### src/rtl/sid_filter_output_path.sv
// SID analogue back end: state-variable filter, post-filter mixer with DC offset,
// saturating clipper and 15 kHz one-pole output smoother.
module sid_filter_output_path #(
  parameter int MIXER_DC = -3746,
  parameter int OUT_K    = 6177
) (
  input  logic               clk,
  input  logic               iRst,
  input  logic               clkEn,
  input  logic               iWE,
  input  logic [4:0]         iAddr,
  input  logic [7:0]         iData,
  input  logic               i6581,
  input  logic signed [15:0] iIn,
  input  logic signed [15:0] iBypass,
  output logic signed [15:0] oLP,
  output logic signed [15:0] oBP,
  output logic signed [15:0] oHP,
  output logic signed [15:0] oOut
);

  localparam int unsigned FC_W  = 11;
  localparam int unsigned RES_W = 4;
  localparam int unsigned MOD_W = 3;
  // One guard bit beyond the 18-bit mixer sum so four full-scale terms plus DC never wrap
  localparam int unsigned MIX_W = 19;

  localparam logic [4:0] ADDR_FC_LO = 5'h15;
  localparam logic [4:0] ADDR_FC_HI = 5'h16;
  localparam logic [4:0] ADDR_RES   = 5'h17;
  localparam logic [4:0] ADDR_MODE  = 5'h18;

  localparam logic [15:0] F_MAX = 16'd5130;

  function automatic logic signed [15:0] sat16(input logic signed [31:0] x);
    if (x > 32'sd32767)       sat16 = 16'sh7fff;
    else if (x < -32'sd32768) sat16 = 16'sh8000;
    else                      sat16 = 16'(x);
  endfunction

  logic [FC_W-1:0]    fc_q,   fc_d;
  logic [RES_W-1:0]   res_q,  res_d;
  logic [MOD_W-1:0]   mode_q, mode_d;
  logic signed [15:0] lp_q, lp_d, bp_q, bp_d, hp_q, hp_d;
  logic signed [15:0] mix_q, mix_d;
  logic signed [15:0] y_q, y_d;

  logic [15:0]        cutoff_c, f8580_c, f6581_c;
  logic [15:0]        damp_c;
  logic signed [31:0] bp_damp_c, hp_sum_c, bp_sum_c, lp_sum_c;
  logic signed [MIX_W-1:0] mix_sum_c;
  logic signed [16:0] out_diff_c;
  logic signed [31:0] out_prod_c, y_sum_c;

  // Register bank decode; writes are not gated by the sample enable
  always_comb begin
    fc_d   = fc_q;
    res_d  = res_q;
    mode_d = mode_q;
    if (iWE) begin
      case (iAddr)
        ADDR_FC_LO: fc_d[2:0]  = iData[2:0];
        ADDR_FC_HI: fc_d[10:3] = iData;
        ADDR_RES:   res_d      = iData[7:4];
        ADDR_MODE:  mode_d     = iData[6:4];
        default: ;
      endcase
    end
  end

  // Cutoff curve (Q0.16) and damping (Q1.12)
  always_comb begin
    f8580_c  = {4'b0, fc_q, 1'b0} + {6'b0, fc_q[10:1]} + 16'd13;
    f6581_c  = {5'b0, fc_q} + {6'b0, fc_q[10:1]} + 16'd1300;
    cutoff_c = i6581 ? ((f6581_c > F_MAX) ? F_MAX : f6581_c) : f8580_c;
    damp_c   = 16'd5792 - {4'b0, res_q, 8'b0};
  end

  // State-variable filter step; lp integrates the freshly updated bp
  always_comb begin
    bp_damp_c = 32'(bp_q) * $signed({16'd0, damp_c});
    hp_sum_c  = 32'(iIn) - 32'(lp_q) - (bp_damp_c >>> 12);
    hp_d      = sat16(hp_sum_c);
    bp_sum_c  = 32'(bp_q) + ((32'(hp_d) * $signed({16'd0, cutoff_c})) >>> 16);
    bp_d      = sat16(bp_sum_c);
    lp_sum_c  = 32'(lp_q) + ((32'(bp_d) * $signed({16'd0, cutoff_c})) >>> 16);
    lp_d      = sat16(lp_sum_c);
  end

  // Post-filter mixer and clipper
  always_comb begin
    mix_sum_c = MIX_W'(iBypass) + MIX_W'(MIXER_DC)
              + (mode_q[0] ? MIX_W'(lp_q) : '0)
              + (mode_q[1] ? MIX_W'(bp_q) : '0)
              + (mode_q[2] ? MIX_W'(hp_q) : '0);
    mix_d     = sat16(32'(mix_sum_c));
  end

  // 15 kHz one-pole smoother on the clipped mix
  always_comb begin
    out_diff_c = 17'(mix_q) - 17'(y_q);
    out_prod_c = 32'(out_diff_c) * OUT_K;
    y_sum_c    = 32'(y_q) + (out_prod_c >>> 16);
    y_d        = sat16(y_sum_c);
  end

  always_ff @(posedge clk or negedge iRst) begin
    if (!iRst) begin
      fc_q   <= '0;
      res_q  <= '0;
      mode_q <= '0;
      lp_q   <= '0;
      bp_q   <= '0;
      hp_q   <= '0;
      mix_q  <= '0;
      y_q    <= '0;
    end else begin
      fc_q   <= fc_d;
      res_q  <= res_d;
      mode_q <= mode_d;
      mix_q  <= mix_d;
      if (clkEn) begin
        lp_q <= lp_d;
        bp_q <= bp_d;
        hp_q <= hp_d;
        y_q  <= y_d;
      end
    end
  end

  assign oLP  = lp_q;
  assign oBP  = bp_q;
  assign oHP  = hp_q;
  assign oOut = y_q;

endmodule

### config.mk
export PLATFORM = ihp-sg13g2
export DESIGN_NAME = sid_filter_output_path
export DESIGN_NICKNAME = d
export VERILOG_FILES = /design/src/rtl/sid_filter_output_path.sv
export SDC_FILE = /design/constraint.sdc
export NUM_CORES = 2
export LEC_CHECK = 0
export BUFFER_PORTS_ARGS = -buffer_cell sg13g2_buf_2
export CAP_MARGIN = 15
export CORE_UTILIZATION = 40
export DETAILED_ROUTE_END_ITERATION = 10
export SLEW_MARGIN = 20
export SYNTH_ARGS = -nofsm -noshare
export SYNTH_HDL_FRONTEND = slang
export SYNTH_SLANG_ARGS = --single-unit
### constraint.sdc
create_clock -name clk -period 20.5 [get_ports clk]
set_clock_uncertainty 0.05 [all_clocks]
set_input_delay 2.05 -clock clk [delete_from_list [all_inputs] [get_ports clk]]
set_output_delay 2.05 -clock clk [all_outputs]
set_load 0.005 [all_outputs]
Word-level counts from Yosys, hierarchy flattened
Index checks and enable logic that the tools add are counted.

Register bits after elaboration: 98. Input bits: 50. Output and inout port bits: 64. Logic and storage cells: 62.

$add $sub $neg: 15. Multipliers: 4. $lt $le $gt $ge: 11. Equality and inequality tests: 4. Multiplexer cells: 15. Reduce and logical (&&, ||, !) cells: 4.

Operators with widths (count): $mux W16 (10); $mul A16 B15 Y31 (2); $add A19 B19 Y19 (3); $mux W19 (3); $add A16 B15 Y17 (3); $gt A17 B16 Y1 const B (3); $lt A17 B16 Y1 const B (3); $sub A16 B16 Y17 (2); $mul A16 B17 Y32 (1); $mul A17 B14 Y31 const B (1); $gt A21 B16 Y1 const B (1); $lt A21 B16 Y1 const B (1); $sub A17 B20 Y21 (1); $eq A5 B5 Y1 const B (4); $gt A19 B16 Y1 const B (1); $lt A19 B16 Y1 const B (1); $add A16 B13 Y17 const B (1); $add A13 B4 Y14 const B (1); $mux W14 (1); $sub A13 B12 Y14 const A (1); $add A12 B10 Y13 (1); $add A12 B11 Y13 const B (1); $gt A13 B13 Y1 const B (1); $mux W13 (1); 2 further kinds (5).

Depth between registers and ports, before layout
Word-level depth: 16. Depth in mapped cells: 131. Depth with buffers taken out: 86.

Least setup slack after synthesis
Ideal clock, no wire load.

Path type: input to register. Start point: in iIn[3]. End point: reg lp_q[12] (netlist: oLP[12]). Library setup time: 131 ps. Arrival time: 13157 ps. Data required time: 20319 ps. Slack: 7162 ps. Stages on the path: 108. Buffers on the path: 31. Cell sequence: xor2_1 > xnor2_1 > xnor2_1 > xnor2_1 > a21oi_1 > a22oi_1 > a21o_1 > or4_1 > buf_8 > a221oi_1 > o21ai_1 > a221oi_1 > a21o_2 > buf_8 > a221oi_1 > o21ai_1 > buf_4 > o21ai_1 > [72 not listed] > nand2_2 > o21ai_1 > xor2_1 > nand3_1 > buf_4 > a21o_2 > a22oi_1 > buf_2 > a21oi_1 > o21ai_1 > buf_8 > a21o_1 > buf_8 > and2_2 > buf_8 > xnor2_1 > or4_1 > nand4_1.

Word-level cells in the longest chain between the ends: 15. Elaborated cells between the ends (all ways): 18. Classes of those cells: 4 x add/sub; 2 x mul; 6 x order compare; 6 x mux.

Ends and longest elaborated chain: start: declaration (RTL line 14) `input logic signed [15:0] iIn,`; $sub A16 B16 Y17 (*) (RTL line 82) `hp_sum_c = 32'(iIn) - 32'(lp_q) - (bp_damp_c >>> 12);`; $sub A17 B20 Y21 (*) (RTL line 82); $lt A21 B16 Y1 (RTL line 37) `else if (x < -32'sd32768) sat16 = 16'sh8000;`; $mux W16 (RTL line 37); $mux W16 (*) (RTL line 36) `if (x > 32'sd32767) sat16 = 16'sh7fff;`; $mul A16 B15 Y31 (*) (RTL line 84) `bp_sum_c = 32'(bp_q) + ((32'(hp_d) * $signed({16'd0, cutoff_c})) >>> 16);`; $add A16 B15 Y17 (*) (RTL line 84); $lt A17 B16 Y1 (RTL line 37); $mux W16 (RTL line 37); $mux W16 (*) (RTL line 36); $mul A16 B15 Y31 (*) (RTL line 86) `lp_sum_c = 32'(lp_q) + ((32'(bp_d) * $signed({16'd0, cutoff_c})) >>> 16);`; $add A16 B15 Y17 (*) (RTL line 86); $lt A17 B16 Y1 (RTL line 37); $mux W16 (RTL line 37); $mux W16 (*) (RTL line 36); end signal: assignment (RTL line 123) `lp_q <= lp_d;`; end: declaration (RTL line 44) `logic signed [15:0] lp_q, lp_d, bp_q, bp_d, hp_q, hp_d;`.

Every way passes the cells marked *; elsewhere a longest branch is shown, timed or not. A chain may end at the register's enable or synchronous reset.

Worst setup path in the final report
Start point: reg res_q[1]. End point: reg lp_q[12] (netlist: oLP[12]).

Word-level cells in the longest chain between the ends: 16. Elaborated cells between the ends (all ways): 19. Classes of those cells: 4 x add/sub; 3 x mul; 6 x order compare; 6 x mux.

Ends and longest elaborated chain: start: declaration (RTL line 42) `logic [RES_W-1:0] res_q, res_d;`; start signal: assignment (RTL line 119) `res_q <= res_d;`; $sub A13 B12 Y14 (*) (RTL line 76) `damp_c = 16'd5792 - {4'b0, res_q, 8'b0};`; $mul A16 B17 Y32 (*) (RTL line 81) `bp_damp_c = 32'(bp_q) * $signed({16'd0, damp_c});`; $sub A17 B20 Y21 (*) (RTL line 82); $lt A21 B16 Y1 (RTL line 37); $mux W16 (RTL line 37); $mux W16 (*) (RTL line 36); $mul A16 B15 Y31 (*) (RTL line 84); $add A16 B15 Y17 (*) (RTL line 84); $lt A17 B16 Y1 (RTL line 37); $mux W16 (RTL line 37); $mux W16 (*) (RTL line 36); $mul A16 B15 Y31 (*) (RTL line 86); $add A16 B15 Y17 (*) (RTL line 86); $lt A17 B16 Y1 (RTL line 37); $mux W16 (RTL line 37); $mux W16 (*) (RTL line 36).

Marked as above.

==> metrics.txt <==
cell total after placement 7579; fin nets about 7600; post_cts resized 0; worst min-delay path startpoint oOut[0]$_DFFE_PN0P_; failing checks max-fanout violations; number of fill cells in the layout about 15000; Non-Filler Instances roughly 7600; clock-pin slew on the worst setup and hold paths roughly 0.030 ns; std cell rows around 120; final setup violation count 0; vias per cell 7.00; TritonRoute pass-1 iters 8; Hold Path Class flip-flop to flip-flop; DP HPWL 192000 um; worst-margin pin slew about 0.69 ns; CTS Sinks 98; min Tclk post-route 17.89 ns; CORE AREA 0.220 mm^2; CTS tree done; sequential fraction of the synthesis area 0.0541; sequential cell area ~0.0048 mm^2; antenna-violating nets left 0; CP Max Fanout 8; fmax ~56 MHz; IO buf count ~110; initial antenna violation count 3; Crit Path Category flip-flop to flip-flop; Post-Syn Area between 0.08 and 0.09 mm^2; largest net degree at the start of global routing 17; Critical Path RT roughly 20 ns; cts bufs inserted 17; CTS root buf buf_16; setup TNS 0 ns; chip height a little over 500 um; Hold Path Depth 1; share of cells above drive strength 1 0.0431; DRC viols 0; Tapcells 0; CP startpoint res_q[1]$_DFFE_PN0P_; via count 53300; full die area ~0.26 mm^2; Starting DRT DRC Count approximately 4500; Worst path max stage delay about 0.47 ns; Syn. warnings 1; GRT overflow 0; WL final approximately 230000 um; Hold Path End oOut[0]$_DFFE_PN0P_; WL/cell just under 30 um; Max Cap Viol 0; Max Root-Sink Buffers 2; Worst setup EP type flip-flop; vias in the first global route between 40000 and 50000; CP Launch Type flip-flop; Initial Utilization 0.402; Horiz. Die Dim between 500 and 600 um; worst reg-to-reg setup slack between 2 and 3 ns; Multi-input gate area 0.0684 mm^2; most used flip-flop cell after synthesis dfrbpq_1; All-Layer GR Usage 0.110; CP max stage cell o21ai_1; Syn Nets a little over 8000; Mean Syn Cell Area ~11 um^2; R2R cell count 94; num ports roughly 110; distinct cell type count after synthesis between 40 and 50; max-fanout violation count 1; fin. max-slew vios 0; FF+latch count, synth between 90 and 100; status complete, but fails checks; RSZ-0062 raised after global routing no; R2R Path End oLP[12]$_DFFE_PN0P_; Final Hold Fails 0; Rel. slew slack 0.725; Data arrival, critical path between 15 and 20 ns; H-tree level count 4; post-CTS setup buffer count 0; Critical R2R Launch res_q[1]$_DFFE_PN0P_; Placer Congestion between 0.5 and 0.6; Worst-Skew Late Latency ~0.25 ns; crit-path most repeated cell o21ai_1; final critical-path share of the clock period 0.873; area growth from synthesis to layout -9.67%; hold_buf cts 0; first-pass GRT wire length 336000 um; Syn Inst Count between 8000 and 9000
-- per-layer routing --
| metal | global-route usage | wire length, um | up-vias |
|---|---|---|---|
| Metal5 | 0.00158 | 1600 | - |
| Metal4 | 0.0120 | 21900 | 135 |
| Metal3 | 0.175 | 99600 | 2974 |
| Metal2 | 0.258 | 104000 | 24400 |
| Metal1 | - | - | 25800 |
-- layout by cell type (no fill, tap or decap), types with 45 or more instances in the layout --
cell | netlist | final
a221oi_1 | 156 | 156
nand4_1 | 63 | 63
buf_2 | 206 | 113
or2_1 | 132 | 132
nand3_1 | 247 | 247
nor3_1 | 157 | 157
nor4_1 | 45 | 45
mux2_1 | 86 | 86
a21oi_1 | 677 | 677
or3_1 | 46 | 46
xor2_1 | 306 | 306
inv_1 | 266 | 280
nand2_1 | 941 | 941
and3_1 | 56 | 56
nor2b_1 | 149 | 149
o21ai_1 | 810 | 810
a21oi_2 | 64 | 64
dfrbpq_1 | 98 | 98
a21o_1 | 250 | 250
xnor2_1 | 924 | 924
a22oi_1 | 190 | 190
nor2_1 | 695 | 695
nand2b_1 | 179 | 179
buf_1 | 623 | 460
and2_1 | 242 | 242
-- synthesized netlist by cell type, types with 25 or more instances --
cell type / n / area share
nand2_2: 30 / 0.0037
buf_2: 206 / 0.021
and4_1: 26 / 0.0043
xor2_1: 306 / 0.050
a21oi_1: 677 / 0.069
nor3_1: 157 / 0.016
or3_1: 46 / 0.0066
dfrbpq_1: 98 / 0.054
a221oi_1: 156 / 0.026
o21ai_1: 810 / 0.083
nor2b_1: 149 / 0.015
nand3b_1: 42 / 0.0060
and3_1: 56 / 0.0080
a22oi_1: 190 / 0.023
buf_8: 130 / 0.035
buf_16: 50 / 0.026
or2_1: 132 / 0.014
nand2_1: 941 / 0.077
nand4_1: 63 / 0.0077
buf_1: 623 / 0.051
nor2_1: 695 / 0.057
a21o_1: 250 / 0.036
inv_1: 266 / 0.016
nand2b_1: 179 / 0.018
nand3_1: 247 / 0.025
mux2_1: 86 / 0.018
and2_1: 242 / 0.025
a21oi_2: 64 / 0.010
buf_4: 143 / 0.023
nor4_1: 45 / 0.0055
xnor2_1: 924 / 0.15
or4_1: 25 / 0.0041
-- critical path: cells and delay by family, from the launching register on --
family / cells / cell delay [ns]
buffers and inverters: 9 / 1.94
XOR/XNOR: 17 / 3.18
AO/OA/AOI/OAI: 34 / 6.61
AND/OR/NAND/NOR: 32 / 5.36
multiplexers: 2 / 0.35
flip-flops: 1 / 0.25
-- final cells by class --
| class | count | area share |
|---|---|---|
| clock buffers | 17 | 0.00963 |
| clock inverters | 14 | 0.000951 |
| diodes | 2 | 0.000136 |
| repair buffers | 573 | 0.0545 |
| flip-flops and latches | 98 | 0.0599 |
| multi-input cells | 6617 | 0.854 |
| inverters | 291 | 0.0208 |
-- state kept, by name, indices dropped and copies added, names as in the netlist --
signal and cells:
fc_q 11, mix_q 16, mode_q 3, oBP 16, oHP 16, oLP 16
oOut 16, res_q 4
-- logic make-up after synthesis --
kind of cell / count (synthesis) / synth area share
muxes: 94 / 0.0194
xor gates and xnor gates: 1230 / 0.201
AOI/OAI and AO/OA: 2152 / 0.248
and+or+nand+nor: 3141 / 0.303
buffers and inverters: 1443 / 0.174
DFF: 98 / 0.0541
-- per-stage QoR --
stage | util | hold WS (ns) | setup slack (ns) | cell area, um^2
after floorplan | - | 0.230 | 7.16 | 88700
after global placement | 0.359 | 0.275 | 3.54 | 79200
after detailed placement | 0.359 | 0.279 | 3.02 | 79200
after CTS | 0.363 | 0.289 | 2.96 | 80100
after global routing | 0.363 | 0.309 | 1.12 | 80100
final | 0.363 | 0.284 | 2.61 | 80100
-- worst max path at each step --
stage | end | slack [ns] | depth (start not counted)
floorplan | oLP[12]$_DFFE_PN0P_ | 7.16 | 108
global placement | oLP[1]$_DFFE_PN0P_ | 3.54 | 95
detailed placement | oLP[3]$_DFFE_PN0P_ | 3.02 | 95
CTS | oLP[12]$_DFFE_PN0P_ | 2.96 | 94
global route | oLP[3]$_DFFE_PN0P_ | 1.12 | 95
finish | oLP[12]$_DFFE_PN0P_ | 2.61 | 94
Power is not shown: default switching activity piles up to over one toggle a cycle in this logic, so the estimate is an artifact.
